## src/rtl/ps2_kbd_pkg.sv

```systemverilog
// Shared codes for the PS/2 keyboard command scheduler: status bytes, keyboard
// command bytes, FSM states and transaction sources.
package ps2_kbd_pkg;

    localparam logic [7:0] STAT_IDLE = 8'h00;
    localparam logic [7:0] STAT_PEND = 8'h01;
    localparam logic [7:0] STAT_ACK  = 8'hFA;
    localparam logic [7:0] STAT_ERR  = 8'hFE;
    localparam logic [7:0] STAT_TMO  = 8'hFD;

    localparam logic [7:0] CMD_TYPEMATIC = 8'hF3;
    localparam logic [7:0] CMD_SET_LED   = 8'hED;
    localparam logic [7:0] CMD_ENABLE    = 8'hF4;
    localparam logic [7:0] KBD_BAT_OK    = 8'hAA;

    localparam logic [9:0] US_PER_MS_M1 = 10'd999;

    typedef enum logic [2:0] {
        ST_IDLE,
        ST_ISSUE0,
        ST_ISSUE1,
        ST_WAIT,
        ST_RETRY
    } state_e;

    typedef enum logic [1:0] {
        SRC_NONE,
        SRC_INIT,
        SRC_CPU,
        SRC_LED
    } src_e;

endpackage

```

## src/rtl/ps2_ms_timer.sv

```systemverilog
// Millisecond timeout timer: divides the 1 us strobe down to ms and flags when
// the ms count reaches the configured limit.
module ps2_ms_timer
    import ps2_kbd_pkg::*;
#(
    parameter int TIMEOUT_MS = 20
) (
    input  logic clk6x,
    input  logic resetn,
    input  logic ck1us,
    input  logic clr,
    output logic done_o
);

    logic [9:0] us_q, us_d;
    logic [7:0] ms_q, ms_d;
    logic       ms_tick;

    always_comb begin
        ms_tick = ck1us && (us_q == US_PER_MS_M1);
        us_d    = us_q;
        ms_d    = ms_q;
        if (clr) begin
            us_d = '0;
            ms_d = '0;
        end else if (ck1us) begin
            us_d = ms_tick ? 10'd0 : us_q + 10'd1;
            // Saturate so a stuck count can never wrap back below the limit.
            if (ms_tick && ms_q != 8'hFF) begin
                ms_d = ms_q + 8'd1;
            end
        end
    end

    always_ff @(posedge clk6x) begin
        if (!resetn) begin
            us_q <= '0;
            ms_q <= '0;
        end else begin
            us_q <= us_d;
            ms_q <= ms_d;
        end
    end

    assign done_o = (ms_q == 8'(TIMEOUT_MS));

endmodule

```

## src/rtl/ps2_kbd_cmd_sched.sv

```systemverilog
// Schedules keyboard init, CPU commands and LED updates onto the PS/2 host,
// one transaction at a time, with ms timeout and bounded retry.
module ps2_kbd_cmd_sched
    import ps2_kbd_pkg::*;
#(
    parameter int         TIMEOUT_MS    = 20,
    parameter int         MAX_RETRY     = 2,
    parameter logic [7:0] DEF_TYPEMATIC = 8'h20
) (
    input  logic       clk6x,
    input  logic       resetn,
    input  logic       ck1us,
    input  logic [7:0] kbd_stat_i,
    input  logic       kbd_bat_ok_i,
    output logic [7:0] kbd_wcmddata_o,
    output logic       kbd_enq_cmd1_o,
    output logic       kbd_enq_cmd2_o,
    output logic       host_clr_o,
    input  logic       cpu_req_i,
    input  logic       cpu_len2_i,
    input  logic [7:0] cpu_cmd_i,
    input  logic [7:0] cpu_data_i,
    output logic       cpu_busy_o,
    output logic [7:0] cpu_stat_o,
    input  logic [2:0] led_i,
    output logic       init_done_o,
    output logic       init_err_o
);

    state_e     state_q, state_d;
    src_e       src_q, src_d;
    logic [1:0] step_q, step_d;
    logic [1:0] retry_q, retry_d;
    logic       init_run_q, init_run_d;
    logic       init_done_q, init_done_d;
    logic       init_err_q, init_err_d;
    logic [2:0] led_sent_q, led_sent_d;
    logic       tx_len2_q, tx_len2_d;
    logic [7:0] tx_cmd_q, tx_cmd_d;
    logic [7:0] tx_data_q, tx_data_d;
    logic       last_err_q, last_err_d;
    logic       host_clr_q, host_clr_d;
    logic       cpu_busy_q, cpu_busy_d;
    logic       cpu_len2_q, cpu_len2_d;
    logic [7:0] cpu_cmd_q, cpu_cmd_d;
    logic [7:0] cpu_data_q, cpu_data_d;
    logic [7:0] cpu_stat_q, cpu_stat_d;

    logic tmr_clr, tmr_done, txn_end, txn_pass;

    // Timer restarts on the last enqueue so WAIT always begins at zero.
    assign tmr_clr = (state_q == ST_ISSUE0 && !tx_len2_q) || (state_q == ST_ISSUE1);

    ps2_ms_timer #(.TIMEOUT_MS(TIMEOUT_MS)) u_timer (
        .clk6x  (clk6x),
        .resetn (resetn),
        .ck1us  (ck1us),
        .clr    (tmr_clr),
        .done_o (tmr_done)
    );

    always_comb begin
        state_d     = state_q;
        src_d       = src_q;
        step_d      = step_q;
        retry_d     = retry_q;
        init_run_d  = init_run_q;
        init_done_d = init_done_q;
        init_err_d  = init_err_q;
        led_sent_d  = led_sent_q;
        tx_len2_d   = tx_len2_q;
        tx_cmd_d    = tx_cmd_q;
        tx_data_d   = tx_data_q;
        last_err_d  = last_err_q;
        host_clr_d  = 1'b0;
        cpu_busy_d  = cpu_busy_q;
        cpu_len2_d  = cpu_len2_q;
        cpu_cmd_d   = cpu_cmd_q;
        cpu_data_d  = cpu_data_q;
        cpu_stat_d  = cpu_stat_q;
        txn_end     = 1'b0;
        txn_pass    = 1'b0;

        if (cpu_req_i && !cpu_busy_q) begin
            cpu_busy_d = 1'b1;
            cpu_stat_d = STAT_PEND;
            cpu_len2_d = cpu_len2_i;
            cpu_cmd_d  = cpu_cmd_i;
            cpu_data_d = cpu_data_i;
        end

        case (state_q)
            ST_IDLE: begin
                if (init_run_q) begin
                    src_d   = SRC_INIT;
                    state_d = ST_ISSUE0;
                    case (step_q)
                        2'd0:    begin tx_len2_d = 1'b1; tx_cmd_d = CMD_TYPEMATIC; tx_data_d = DEF_TYPEMATIC; end
                        2'd1:    begin tx_len2_d = 1'b1; tx_cmd_d = CMD_SET_LED; tx_data_d = {5'b0, led_i}; end
                        default: begin tx_len2_d = 1'b0; tx_cmd_d = CMD_ENABLE; tx_data_d = 8'h00; end
                    endcase
                end else if (cpu_busy_q) begin
                    src_d     = SRC_CPU;
                    state_d   = ST_ISSUE0;
                    tx_len2_d = cpu_len2_q;
                    tx_cmd_d  = cpu_cmd_q;
                    tx_data_d = cpu_data_q;
                end else if (init_done_q && led_i != led_sent_q) begin
                    src_d     = SRC_LED;
                    state_d   = ST_ISSUE0;
                    tx_len2_d = 1'b1;
                    tx_cmd_d  = CMD_SET_LED;
                    tx_data_d = {5'b0, led_i};
                end
            end
            ST_ISSUE0: state_d = tx_len2_q ? ST_ISSUE1 : ST_WAIT;
            ST_ISSUE1: state_d = ST_WAIT;
            ST_WAIT: begin
                if (kbd_stat_i == STAT_ACK) begin
                    txn_end  = 1'b1;
                    txn_pass = 1'b1;
                end else if (kbd_stat_i == STAT_ERR) begin
                    last_err_d = 1'b1;
                    state_d    = ST_RETRY;
                end else if (tmr_done) begin
                    // Only a timeout needs the host flushed; on ERR it flushes itself.
                    last_err_d = 1'b0;
                    host_clr_d = 1'b1;
                    state_d    = ST_RETRY;
                end
            end
            ST_RETRY: begin
                if (retry_q < 2'(MAX_RETRY)) begin
                    retry_d = retry_q + 2'd1;
                    state_d = ST_ISSUE0;
                end else begin
                    txn_end = 1'b1;
                end
            end
            default: state_d = ST_IDLE;
        endcase

        if (txn_end) begin
            state_d = ST_IDLE;
            retry_d = 2'd0;
            case (src_q)
                SRC_INIT: begin
                    if (!txn_pass) init_err_d = 1'b1;
                    if (txn_pass && step_q == 2'd1) led_sent_d = tx_data_q[2:0];
                    if (step_q == 2'd2) begin
                        step_d      = 2'd0;
                        init_run_d  = 1'b0;
                        init_done_d = 1'b1;
                    end else begin
                        step_d = step_q + 2'd1;
                    end
                end
                SRC_CPU: begin
                    cpu_busy_d = 1'b0;
                    cpu_stat_d = txn_pass ? STAT_ACK : (last_err_q ? STAT_ERR : STAT_TMO);
                end
                SRC_LED: led_sent_d = tx_data_q[2:0];
                default: ;
            endcase
        end

        // Keyboard re-powered: drop everything in flight and restart init.
        if (kbd_bat_ok_i) begin
            host_clr_d  = 1'b1;
            state_d     = ST_IDLE;
            init_run_d  = 1'b1;
            init_done_d = 1'b0;
            init_err_d  = 1'b0;
            step_d      = 2'd0;
            retry_d     = 2'd0;
            led_sent_d  = led_sent_q;
            if (state_q != ST_IDLE && src_q == SRC_CPU) begin
                cpu_busy_d = 1'b0;
                cpu_stat_d = STAT_ERR;
            end
        end
    end

    always_ff @(posedge clk6x) begin
        if (!resetn) begin
            state_q     <= ST_IDLE;
            src_q       <= SRC_NONE;
            step_q      <= '0;
            retry_q     <= '0;
            init_run_q  <= 1'b0;
            init_done_q <= 1'b0;
            init_err_q  <= 1'b0;
            led_sent_q  <= '0;
            tx_len2_q   <= 1'b0;
            tx_cmd_q    <= '0;
            tx_data_q   <= '0;
            last_err_q  <= 1'b0;
            host_clr_q  <= 1'b0;
            cpu_busy_q  <= 1'b0;
            cpu_len2_q  <= 1'b0;
            cpu_cmd_q   <= '0;
            cpu_data_q  <= '0;
            cpu_stat_q  <= STAT_IDLE;
        end else begin
            state_q     <= state_d;
            src_q       <= src_d;
            step_q      <= step_d;
            retry_q     <= retry_d;
            init_run_q  <= init_run_d;
            init_done_q <= init_done_d;
            init_err_q  <= init_err_d;
            led_sent_q  <= led_sent_d;
            tx_len2_q   <= tx_len2_d;
            tx_cmd_q    <= tx_cmd_d;
            tx_data_q   <= tx_data_d;
            last_err_q  <= last_err_d;
            host_clr_q  <= host_clr_d;
            cpu_busy_q  <= cpu_busy_d;
            cpu_len2_q  <= cpu_len2_d;
            cpu_cmd_q   <= cpu_cmd_d;
            cpu_data_q  <= cpu_data_d;
            cpu_stat_q  <= cpu_stat_d;
        end
    end

    assign kbd_enq_cmd2_o = (state_q == ST_ISSUE0) && tx_len2_q;
    assign kbd_enq_cmd1_o = ((state_q == ST_ISSUE0) && !tx_len2_q) || (state_q == ST_ISSUE1);
    assign kbd_wcmddata_o = (state_q == ST_ISSUE1) ? tx_data_q :
                            (state_q == ST_ISSUE0) ? tx_cmd_q  : 8'h00;
    assign host_clr_o     = host_clr_q;
    assign cpu_busy_o     = cpu_busy_q;
    assign cpu_stat_o     = cpu_stat_q;
    assign init_done_o    = init_done_q;
    assign init_err_o     = init_err_q;

endmodule

```

## config.mk

```make
export PLATFORM = asap7
export DESIGN_NAME = ps2_kbd_cmd_sched
export DESIGN_NICKNAME = d
export VERILOG_FILES = /design/src/rtl/ps2_kbd_pkg.sv /design/src/rtl/ps2_ms_timer.sv /design/src/rtl/ps2_kbd_cmd_sched.sv
export SDC_FILE = /design/constraint.sdc
export NUM_CORES = 1
export LEC_CHECK = 0
export BUFFER_PORTS_ARGS = -buffer_cell BUFx3_ASAP7_75t_R
export CELL_PAD_IN_SITES_DETAIL_PLACEMENT = 1
export CELL_PAD_IN_SITES_GLOBAL_PLACEMENT = 2
export CORE_ASPECT_RATIO = 0.7
export CORE_MARGIN = 1
export CORE_UTILIZATION = 35
export CORNER = BC
export DETAILED_ROUTE_END_ITERATION = 16
export PLACE_DENSITY = 0.85
export SLEW_MARGIN = 20
export SYNTH_ARGS = -nofsm -noshare
export SYNTH_HDL_FRONTEND = slang
export SYNTH_SLANG_ARGS = --single-unit
```

## constraint.sdc

```tcl
# times in ps, capacitances in fF
create_clock -name clk6x -period 210 [get_ports clk6x]
set_clock_uncertainty 10 [all_clocks]
set_input_delay 21 -clock clk6x [delete_from_list [all_inputs] [get_ports clk6x]]
set_output_delay 21 -clock clk6x [all_outputs]
set_load 2 [all_outputs]
```

Word level (Yosys, flattened, before mapping)
Index checks and enable logic that the tools add are counted.
{ "word_totals": {"ff_bits": 78, "in_bits": 33} }
{ "op_classes": {"addsub": 4, "n_lt_le_gt_ge": 1, "eq_ne": 20, "mux": 57, "n_bitwise": 4, "reduce_logical": 34} }
{ "ops": {"columns": ["operator", "count"], "rows": [
  ["$mux 8", 13],
  ["$mux 3", 9],
  ["$mux 1", 24],
  ["$eq 8x8->1 const B", 2],
  ["$pmux 3 s5", 1],
  ["$pmux 6 s2", 1],
  ["$reduce_and 3->1", 4],
  ["$add 10x1->10 const B", 1],
  ["$eq 10x10->1 const B", 1],
  ["$mux 10", 1],
  ["$mux 2", 5],
  ["$pmux 5 s2", 1],
  ["$reduce_bool 2->1", 5],
  ["$add 8x1->8 const B", 1],
  ["$eq 8x5->1 const B", 1],
  ["$logic_and 1x1->1", 8],
  ["$ne 8x8->1 const B", 1],
  ["$reduce_and 2->1", 4],
  ["$reduce_and 4->1", 2],
  ["$eq 2x2->1 const B", 3],
  ["$eq 3x2->1 const B", 2],
  ["$ne 2x2->1 const B", 3],
  ["$pmux 3 s2", 1],
  ["$reduce_bool 3->1", 2],
  ["other kinds (16)", 24]
]} }

Logic depth before layout (Yosys ltp)
Gate-level depths: netlist of run 1.
{ "logic_depth": {"ltp_word": 8, "mapped_depth": 7, "mapped_depth_nobuf": 5} }

Modules after synthesis
Synthesis of run 1 repeated with hierarchy kept, for this count alone.
{ "unflattened": {"cells_unflattened": 400, "area_unflattened_um2": 54.588} }
{ "by_module_without_submodules": {"columns": ["mod", "instances", "cells_per_inst", "area_per_inst_um2", "seq_area_each_um2"], "rows": [
  ["ps2_kbd_cmd_sched", 1, 305, 42.267, 17.496],
  ["ps2_ms_timer", 1, 95, 12.320, 5.249]
]} }

Worst setup path before layout of run 1
OpenSTA, ideal clock, no wires.
{ "synth_timing": {"kind": "register -> register", "from": "reg u_timer.us_q[3]", "to": "reg u_timer.us_q[8]", "arrival_time_ps": 185.7, "slack_ps": -0.7, "path_stages_with_launch": 7, "period_less_slack_ps": 210.7, "path_cell_list": "DFFHQNx1 OR2x2 OR5x1 BUFx2 OR4x1 XOR2x2 AND2x2"} }
{ "synth_between": {"elab_chain_cells": 3, "word_cells_on_any_way": 4, "cone_classes": "add/sub: 1; eq/ne: 1; mux: 1; reduce/logical: 1"} }
{ "synth_lines": {"columns": ["item", "line", "text"], "rows": [
  ["start, declared", "ps2_ms_timer.sv:15", "logic [9:0] us_q, us_d;"],
  ["start signal, assigned", "ps2_ms_timer.sv:40", "us_q <= us_d;"],
  ["parallel branches: the longest is 2 deep, another holds $add 10x1->10", null, null],
  ["$mux 10 *", "ps2_ms_timer.sv:27", "us_d = ms_tick ? 10'd0 : us_q + 10'd1;"]
]} }
Mark *: on every way between the ends.
A chain may end at the register's enable or synchronous reset.

Worst setup path after layout of run 1
{ "layout_timing": {"from": "reg state_q[0]", "to": "out kbd_wcmddata_o[7]"} }
{ "layout_between": {"elab_chain_cells": 3, "word_cells_on_any_way": 4, "cone_classes": "eq/ne: 2; mux: 2"} }
{ "layout_lines": {"columns": ["item", "line", "text"], "rows": [
  ["start, declared", "ps2_kbd_cmd_sched.sv:30", "state_e state_q, state_d;"],
  ["start signal, assigned", "ps2_kbd_cmd_sched.sv:205", "state_q <= state_d;"],
  ["$eq 3x1->1", "ps2_kbd_cmd_sched.sv:229", "(state_q == ST_ISSUE0) ? tx_cmd_q : 8'h00;"],
  ["$mux 8", "ps2_kbd_cmd_sched.sv:229", null],
  ["$mux 8 *", "ps2_kbd_cmd_sched.sv:228", "assign kbd_wcmddata_o = (state_q == ST_ISSUE1) ? tx_data_q :"],
  ["end, declared", "ps2_kbd_cmd_sched.sv:15", "output logic [7:0] kbd_wcmddata_o,"]
]} }
Mark *: on every way between the ends. The rest lies on a longest branch, timed or not.

==> impl_results.md, run 1 <==
* Die width at 16.8 um
* Crit path max fanout at 5
* Count of input and output buffers at 54
* Hold wc startpoint: led_i[1]
* Top cells by area, synth: DFFHQNx1 42%, OA211x2 6.9%, NAND2x1 5.3%
* Initial Util at 35.5%
* ANT nets after route at 0
* Yosys reg bits at 78
* Fin crit period at between 200 and 250 ps
* Critical path arrival at about 180 ps
* Post-synthesis sequential area ratio at 42.2%
* Drt initial violations at 100
* Routed WL at 1260 um
* Final period util at 102%
* Reg2reg setup slack at around 6.2 ps
* Core area at 152 sq um
* Cell area after synthesis at approximately 54 sq um
* FF-to-FF path depth at 7
* CTS tree: done
* Post-DP HPWL at about 900 um
* RSZ-0062 raised after global routing: yes
* # IOs at 55
* Slew Limit Fails at 0
* Crit. Startpoint: state_q[0]$_SDFFE_PP0P_
* Cell accounting for the most synthesized area: DFFHQNx1
* RD Place Congestion at 0.559
* Top cell type's share of synthesized area at between 40% and 50%
* Outcome: finished, violations left
* Cell area after layout at ~69 sq um
* DIE AREA at 209 sq um
* CTS buffer count at 9
* Drt drc at 0
* First-pass GRT wire length at roughly 2000 um
* Layout Cells excl Fill at 608
* Top post-synthesis cells by count: 78 x DFFHQNx1, 42 x INVx1, 33 x NAND2x1, 32 x OA211x2, 25 x AND3x1
* P&R area growth vs syn at 27.7%
* Core Util, Final at a little under half
* Failing checks: setup timing
* Worst setup margin at -3.23 ps
* DP Cell Count at approximately 540
* CTS root buffer: BUFx4
* Clock transition at the registers of the reported paths at 21 ps
* Clock Latency Late Sink at between 40 and 50 ps
* H-Tree Depth at 3
* Yosys warnings at 1
* Syn Inst Count at 398
* Crit start category: register
* PD cells at between 15000 and 20000 nW/um^2
* Gr usage total at under 10%
* Slew at the pin closest to its max-slew limit at ~64 ps
* Final #Nets at 560
* RR Startpoint: state_q[0]$_SDFFE_PP0P_
* Worst Setup Path Type: reg -> out
* Num Clock Sinks at 78
* Worst flop-to-flop path endpoint: step_q[1]$_SDFFE_PP0P_
* WL per Instance at 2.07 um
* Syn_nets at 431
* CP Capture Type: primary output
* Async S/R FF share, synth at 0%
* 1st-pass router iterations at 3
* Diode count at 0
* Setup crit end: kbd_wcmddata_o[7]
* Max_slew headroom at between 80% and 90%
* Die height at 12.4 um
* Final hold vios at 0
* Routed via count at about 4.2k
* Max Cap Viol at 0
* DR vias/cell at 6.92
* Vias in the first global route at roughly 4.2k
* Hold Path Class: in -> reg
* Static Leak at 44.7 nW
* Largest net degree at the start of global routing at 24
* Most frequent cell after synthesis: DFFHQNx1
* Hold_ws at 3.11 ps
* Max Fclk at approximately 4700 MHz
* Clock Tree Buf Depth at 2
* Number of core rows at 38
* Worst Path Required at 179 ps
* Layout cell share with drive strength beyond 1 at 47.4%
* Grt total ovfl at 0
* Peak VDD IR at 0.00514 V
* Final setup violation count at 7
* Avg Inst Size Synth at approximately 0.14 sq um
* DP Area at 62.1 sq um
* Distinct cells, synth at 28
* Commonest register cell after synthesis: DFFHQNx1
==> power breakdown <==
group          total, mW  switching (mW)  internal [mW]
clock network      0.497           0.223          0.274
registers          0.619          0.0256          0.593
logic              0.201          0.0944          0.106
==> how the worst min path moves through the flow <==
| stage | endpoint | depth (start not counted) |
|---|---|---|
| final | tx_data_q[1]$_SDFFE_PN0P_ | 5 |
| after global routing | cpu_data_q[5]$_SDFFE_PN0P_ | 4 |
| after CTS | last_err_q$_SDFFE_PN0P_ | 4 |
| after detailed placement | tx_cmd_q[1]$_SDFFE_PN0P_ | 1 |
| after global placement | tx_data_q[5]$_SDFFE_PN0P_ | 1 |
| after floorplan | init_run_q$_SDFFE_PN0P_ | 2 |
==> sequential cells by signal, summed over array words and instances, names as in the netlist <==
name and cells:
src_q 2, init_run_q 1, state_q 3, step_q 2, cpu_len2_q 1, led_sent_q 3
init_err_o 1, last_err_q 1, cpu_data_q 8, cpu_busy_o 1, u_timer.us_q 10, init_done_o 1
tx_len2_q 1, u_timer.ms_q 8, retry_q 2, tx_data_q 8, tx_cmd_q 8, cpu_stat_o 8
host_clr_o 1, cpu_cmd_q 8
==> placed cells by master (no fill, tap or decap), types with 18 or more instances in the layout <==
cell type,synthesis,layout
OA211x2,32,32
OR3x1,19,18
AND2x2,19,19
OA21x2,18,18
INVx1,42,40
NAND2x1,33,33
BUFx3,1,90
DFFHQNx1,78,76
AND3x1,25,24
BUFx2,23,48
==> metrics by stage <==
stage	TNS (ps)	total power, mW	setup WS [ps]
3_5_place_dp	-8.10	0.816	-5.46
2_1_floorplan	0	0.764	1.18
3_3_place_gp	-0.571	0.814	-0.571
5_1_grt	-97.0	1.35	-12.7
6_report	-11.7	1.32	-3.23
4_1_cts	-21.0	1.32	-3.86
==> per-layer routing <==
layer / global-route usage [%] / routed length (um) / vias to the layer above
M5: 2.05 / 44 / 0
M1: - / - / 1671
M2: 17.7 / 539 / 2319
M7: 0 / 0 / -
M6: 0 / 0 / 0
M3: 14.9 / 584 / 172
M4: 3.04 / 91 / 48
==> cell type report <==
type / instances / area (sq um)
clock inverters: 4 / 0.365
well taps: 76 / 2.22
repair buffers: 142 / 12.0
fillers: 979 / 82.9
clock buffers: 12 / 2.03
flip-flops and latches: 78 / 22.8
multi-input cells: 254 / 27.7
inverters: 42 / 1.87
==> cells by family after synthesis <==
kind of cell	after synthesis	share of synthesized area (%)
and+or+nand+nor	140	24.0
AOI/OAI and AO/OA	105	24.5
DFF	78	42.2
buffers and inverters	66	6.67
xor gates and xnor gates	9	2.67
==> worst max-delay path, stage by stage, from the launching register on <==
cell and delay (ps):
DFFHQNx2 49, INVx1 8, OR3x2 28, BUFx6f 18
OAI22x1 11, BUFx3 17
==> timing repair <==
| action | CTS | global route |
|---|---|---|
| cloned | 2 | 0 |
| gates resized for setup | 13 | 3 |
| endpoints found under the hold margin | 35 | 2 |
| pin swaps | 5 | 2 |
| setup buffers | 5 | 1 |
| hold buffers | 45 | 3 |
| endpoints found under the setup margin | 12 | 12 |
No activity file was read; power rests on OpenSTA's default activity.
==> run 2: changes to the inputs <==
--- a/config.mk
+++ b/config.mk
@@ -13,7 +13,9 @@
 export CORE_UTILIZATION = 35
 export CORNER = BC
 export DETAILED_ROUTE_END_ITERATION = 16
+export HOLD_SLACK_MARGIN = 6.0
 export PLACE_DENSITY = 0.85
+export REMOVE_ABC_BUFFERS = 1
 export SLEW_MARGIN = 20
 export SYNTH_ARGS = -nofsm -noshare
 export SYNTH_HDL_FRONTEND = slang
==> run 2 against run 1 <==
Effect of this change:
- the run still ends with setup timing unresolved
- flip-flop and latch count did not move
- first-iteration DRC count fell by 1.0%
- cell area rose by 1.9%
- worst hold slack improved by 4.5 ps
==> impl_results.md, run 2 (synthesis results as in run 1) <==
* PD cells at 19500 nW/um^2
* Crit start category: register
* Sw frac at 26.1%
* Peak VDD IR at approximately 0.0071 V
* CP Capture Type: primary output
* Largest Register: u_timer.us_q
* Most common cell after layout, fill and taps aside: BUFx3
* Num Clock Sinks at 78
* Final period util at 101%
* Clock Tree Buf Depth at 2
* Switch Pwr at roughly 0.36 mW
* Routed WL at 1260 um
* Max Cap Viol at 0
* Diode count at 0
* Cell area after layout at 70.2 sq um
* DRT M2 WL at 563 um
* Crit path max fanout at 6
* Layout Cells excl Fill at ~620
* Die width at 16.8 um
* Drt drc at 0
* Gr usage total at 7.52%
* FF-to-FF path depth at 6
* Max_slew headroom at 75.9%
* Critical path arrival at 181 ps
* Routed via count at between 4k and 5k
* Reg2reg setup slack at 13 ps
* Drt initial violations at 99
* Routed wl M3 at 558 um
* Outcome: finished, violations left
* Largest net degree at the start of global routing at 40
* Total power at 1.37 mW
* RSZ-0062 raised after global routing: yes
* Slew Limit Fails at 0
* RR Startpoint: u_timer.us_q[3]$_SDFFE_PP0P_
* WL per Instance at between 2 and 2.5 um
* H-Tree Depth at 3
* Hold Path Class: in -> reg
* Clock transition at the registers of the reported paths at 21 ps
* Combinational Power Share at 15.0%
* Layout cell share with drive strength beyond 1 at 48.3%
* Die height at 12.4 um
* Count of input and output buffers at 54
* # IOs at 55
* Final #Nets at 571
* Post-DP HPWL at between 800 and 900 um
* 1st-pass router iterations at 4
* Crit. Startpoint: state_q[2]$_SDFFE_PP0P_
* Clock Power Share at 39.7%
* Most frequent cells in the layout: 80 x BUFx3, 76 x DFFHQNx1, 69 x BUFx2
* Fin crit period at 212 ps
* Flop pwr share at 45.3%
* DP Area at 61.4 sq um
* RD Place Congestion at 0.572
* CTS root buffer: BUFx4
* Worst flop-to-flop path endpoint: u_timer.us_q[7]$_SDFFE_PP0P_
* Grt total ovfl at 0
* Worst setup margin at -1.53 ps
* Final setup violation count at 8
* Place WS at 4.53 ps
* Worst Path Required at 179 ps
* Clock Latency Late Sink at about 50 ps
* Vias in the first global route at between 4k and 5k
* CTS buffer count at 9
* Max Fclk at 4730 MHz
* ANT nets after route at 0
* Wire length on M4 at 88 um
* Final hold vios at 0
* Internal power at 1.01 mW
* Number of core rows at 38
* Number of flip-flops in the largest register at 10
* Failing checks: setup timing
* P&R area growth vs syn at 30.1%
* DR vias/cell at around 6.9
* Core area at 152 sq um
* Worst Setup Path Type: reg -> out
* Static Leak at 44.8 nW
* Initial Util at 35.5%
* DIE AREA at 209 sq um
* Setup crit end: kbd_wcmddata_o[0]
* First-pass GRT wire length at 1990 um
* Slew at the pin closest to its max-slew limit at 77.2 ps
* CTS tree: done
* DP Cell Count at 529
[run 2: cell count changes in the layout (fill, tap and decap cells not counted), sizes merged]
cell,delta
INV,-2
BUF,+11
CKINVDC,+2
[run 2: power by group through the flow]
stage / combinational, mW / sequential (mW) / clock, mW
2_1_floorplan: 0.116 / 0.638 / 0
3_3_place_gp: 0.165 / 0.642 / 0
3_5_place_dp: 0.167 / 0.642 / 0
4_1_cts: 0.203 / 0.620 / 0.547
5_1_grt: 0.216 / 0.622 / 0.564
6_report: 0.206 / 0.620 / 0.543
[run 2: worst min-delay path by stage]
stage,slack (ps),startpoint,cells past startpoint,end
after global routing,8,kbd_stat_i[3],4,host_clr_o$_SDFF_PN0_
after global placement,32,tx_data_q[5]$_SDFFE_PN0P_,1,tx_data_q[5]$_SDFFE_PN0P_
final,8,kbd_stat_i[3],4,host_clr_o$_SDFF_PN0_
after CTS,7,kbd_stat_i[3],4,host_clr_o$_SDFF_PN0_
after floorplan,10,resetn,1,cpu_stat_o[2]$_SDFF_PN0_
after detailed placement,32,tx_data_q[5]$_SDFFE_PN0P_,1,tx_data_q[5]$_SDFFE_PN0P_
[run 2: layer usage]
layer / vias to the layer above / track usage [%] / part of all wire (%)
M7: - / 0 / 0
M6: 0 / 0 / 0
M5: 0 / 2.25 / 3.7
M4: 51 / 2.67 / 7.0
M3: 167 / 13.5 / 44
M2: 2342 / 18.5 / 45
M1: 1693 / - / -
[run 2: cell type report]
type / instances / area [sq um]
Clock buffer: 12 / 2.23
Clock inverter: 4 / 0.831
Fill cell: 989 / 81.6
Inverter: 42 / 1.85
Multi-Input combinational cell: 254 / 27.7
Sequential cell: 78 / 22.8
Tap cell: 76 / 2.22
Timing Repair Buffer: 153 / 12.6
[run 2: worst max-delay path: stages, from the launching register on]
cell and delay, ps:
DFFHQNx1 44, INVx2 10, OR3x2 30, BUFx6f 18
OAI22x1 12, BUFx3 16
[run 2: metrics by stage]
stage	hold WS, ps	TNS [ps]	utilization, %
after floorplan	10.5	-291	-
after detailed placement	32.0	0	40.4
after global placement	32.0	0	40.4
final	7.61	-7.25	46.3
after CTS	7.16	-11.3	46.2
after global routing	8.48	-77.9	46.3
[run 2: what timing repair did]
item | CTS | global route
resized for setup | 10 | 4
pin swaps | 5 | 1
hold endpoints to repair | 41 | 0
hold buffers | 69 | 0
setup endpoints to repair | 10 | 15
gates cloned | 1 | 0
setup buffers | 4 | 0
==> run 3: changes to the inputs <==
--- a/config.mk
+++ b/config.mk
@@ -5,16 +5,17 @@
 export SDC_FILE = /design/constraint.sdc
 export NUM_CORES = 1
 export LEC_CHECK = 0
+export ABC_AREA = 1
 export BUFFER_PORTS_ARGS = -buffer_cell BUFx3_ASAP7_75t_R
 export CELL_PAD_IN_SITES_DETAIL_PLACEMENT = 1
 export CELL_PAD_IN_SITES_GLOBAL_PLACEMENT = 2
 export CORE_ASPECT_RATIO = 0.7
 export CORE_MARGIN = 1
-export CORE_UTILIZATION = 35
+export CORE_UTILIZATION = 34
 export CORNER = BC
 export DETAILED_ROUTE_END_ITERATION = 16
 export HOLD_SLACK_MARGIN = 6.0
-export PLACE_DENSITY = 0.85
+export PLACE_DENSITY = 0.84
 export REMOVE_ABC_BUFFERS = 1
 export SLEW_MARGIN = 20
 export SYNTH_ARGS = -nofsm -noshare
==> run 3 against run 2 <==
Effect of this change:
- the run still ends with setup timing unresolved
- flip-flop and latch count unchanged
- utilization shrank 1.5 points
- total power decreased by 2.3%
- maximum frequency fell by 1.2%
- routed wire length is 8.0% higher
- count of clock-buffer cells in the layout is 1 higher
- combinational power increased by 36%
- clock power fell by 20%
- synthesized cell count increased by 23%
- global-route usage is 0.30 points lower
- cell area is 9.3% higher
- sequential power increased by 0.6%
- critical endpoint is now kbd_wcmddata_o[1]
==> impl_results.md, run 3 <==
* Outcome: finished, violations left
* Failing checks: setup timing
* Worst Setup Path Type: reg -> out
* Max Cap Viol at 0
* Place WS at 5.64 ps
* Die width at around 18 um
* Hold_ws at 10.1 ps
* Final hold vios at 0
* Routed wl M3 at 681 um
* Slew Limit Fails at 0
* RD Place Congestion at 0.532
* Drt initial violations at between 40 and 50
* Top cell type's share of synthesized area at 37.7%
* Hold wc startpoint: cpu_cmd_i[1]
* Num Clock Sinks at 78
* Top layer in use: M5
* Worst setup margin at -4.11 ps
* Crit path buf inv count at 2
* Worst-path cell chain: AND3x1 > BUFx6f > AO32x1 > BUFx3
* FF+latch area at 22.8 sq um
* Reg2reg setup slack at 5 ps
* Async S/R FF share, synth at 0%
* Final #Nets at 680
* DP Area at 68.3 sq um
* Final setup violation count at 9
* Layout Cells excl Fill at 732
* Most common cell after layout, fill and taps aside: INVx1
* Setup tns final at -20.2 ps
* Vias in the first global route at 4745
* Top cells by area, synth: DFFHQNx1 38%, NAND2x1 6.8%, NOR2x1 6.7%
* Critical path arrival at 183 ps
* Hold path endpoint: cpu_cmd_q[1]$_SDFFE_PN0P_
* Total power at around 1.3 mW
* Wire length on M4 at between 80 and 90 um
* Crit path max fanout at 10
* RR Startpoint: state_q[2]$_SDFFE_PP0P_
* Commonest register cell after synthesis: DFFHQNx1
* Cell area after synthesis at 60.3 sq um
* Delay-heaviest family, CP: flip-flops
* Count of input and output buffers at 54
* FF-to-FF path depth at 10
* Routed via count at 4619
* Distinct cells, synth at 34
* Grt total ovfl at 0
* 1st-pass router iterations at 3
* Yosys warnings at 1
* P&R area growth vs syn at 27.2%
* CP Capture Type: primary output
* Hold Path Cell Cnt at 5
* ANT nets after route at 0
* Max_slew headroom at 76.5%
* Gr usage total at 7.22%
* CTS buffer count at 9
* Top post-synthesis cells by count: 85 x INVx1, 78 x DFFHQNx1, 47 x NAND2x1, 46 x NOR2x1, 36 x OA21x2
* Diode count at 0
* Post-DP HPWL at 972 um
* Layout cell share with drive strength beyond 1 at 41.7%
* Worst Path Required at 179 ps
* DIE AREA at 236 sq um
* Avg Inst Size Synth at around 0.12 sq um
* Clock transition at the registers of the reported paths at 20 ps
* H-Tree Depth at 3
* Max Fclk at between 4000 and 5000 MHz
* # IOs at 55
* Final period util at 102%
* WL per Instance at 1.85 um
* Initial Util at 35.2%
* Yosys reg bits at 78
* Slowest stage cell on the critical path: DFFHQNx2
* Cell area after layout at ~77 sq um
* Worst flop-to-flop path endpoint: cpu_stat_o[1]$_SDFF_PN0_
* Most frequent cells in the layout: 83 x INVx1, 81 x BUFx3, 76 x DFFHQNx1
* Routed WL at 1360 um
* PD cells at 17400 nW/um^2
* Post-synthesis sequential area ratio at between 30% and 40%
* Hold Path Class: in -> reg
* Slew at the pin closest to its max-slew limit at roughly 75 ps
* First-pass GRT wire length at 2210 um
* Number of core rows at 40
* Core Util, Final at 44.8%
* Clock Latency Late Sink at between 40 and 50 ps
* Die height at about 13 um
* Crit start category: register
* Fin crit period at 214 ps
* Largest Register: u_timer.us_q
* Static Leak at 48.6 nW
* RSZ-0062 raised after global routing: yes
* Number of flip-flops in the largest register at 10
* CTS root buffer: BUFx4
* Multi-input logic area at about 32 sq um
* DRT M2 WL at 556 um
* Peak VDD IR at 0.00509 V
* CTS tree: done
* Syn Inst Count at 491
* Drt drc at 0
* Cell accounting for the most synthesized area: DFFHQNx1
* CP max stage delay at 53 ps
* DR vias/cell at approximately 6.3
* Largest net degree at the start of global routing at 36
* Core area at 171 sq um
* Clock Tree Buf Depth at 2
* DP Cell Count at 633
* Most frequent cell after synthesis: INVx1
* Filler cell count at 1167
## run 3: cell types whose count changed in the layout (fill, tap and decap cells not counted), moves of 12 or more
cell,change
OA21x2,+18
INVx1,+42
OAI21x1,+12
OAI22x1,-12
NAND2x1,+14
OR3x1,-18
NOR2x1,+37
AO21x1,+12
OA211x2,-23
AOI21x1,+27
## run 3: worst max path at each step
stage	slack [ps]	endpoint	from	cells after the start
floorplan	-36	src_q[0]$_SDFFE_PN0P_	state_q[2]$_SDFFE_PP0P_	4
finish	-4	kbd_wcmddata_o[1]	state_q[1]$_SDFFE_PP0P_	4
detailed placement	6	cpu_stat_o[1]$_SDFF_PN0_	state_q[2]$_SDFFE_PP0P_	9
global route	-11	kbd_wcmddata_o[4]	state_q[1]$_SDFFE_PP0P_	4
global placement	10	cpu_stat_o[1]$_SDFF_PN0_	state_q[2]$_SDFFE_PP0P_	9
CTS	-4	kbd_wcmddata_o[4]	state_q[1]$_SDFFE_PP0P_	4
## run 3: cell type report
cell class / instances / share of cell area, %
Clock buffer: 13 / 2.26
Inverter: 93 / 5.64
Clock inverter: 3 / 0.361
Multi-Input combinational cell: 307 / 42.1
Sequential cell: 78 / 29.7
Tap cell: 80 / 3.04
Timing Repair Buffer: 158 / 16.9
## run 3: cells by family (layout without fill, tap and decap cells)
logic type      Yosys count  in the layout  synth area share [%]
buf+inv                 106            267                  8.75
simple gates            165            165                  27.2
flops                    78             78                  37.7
compound gates          135            135                  24.5
xor+xnor                  7              7                  1.86
## run 3: what timing repair did
| item | in CTS | in global routing |
|---|---|---|
| setup buffers | 4 | 6 |
| hold endpoints to repair | 35 | 1 |
| hold buffers | 72 | 1 |
| gates resized for setup | 5 | 2 |
| pin swaps | 1 | 4 |
| endpoints found under the setup margin | 10 | 14 |
## run 3: layer usage
layer | vias to the layer above | global-route usage (%)
M7 | - | 0
M6 | 0 | 0
M5 | 0 | 1.63
M4 | 43 | 2.55
M3 | 157 | 15.0
M2 | 2509 | 15.8
M1 | 1910 | -
## run 3: worst register-to-register path: cells and delay by family, from the launching register on
kind,cells,stage delay [ps]
buf+inv,3,36
compound gates,1,20
flops,1,53
simple gates,6,77
## run 3: power by group
group	switching, mW	internal (mW)	leakage, nW
clock network	0.212	0.220	1.67
registers	0.0217	0.603	12.8
logic	0.145	0.136	34.1
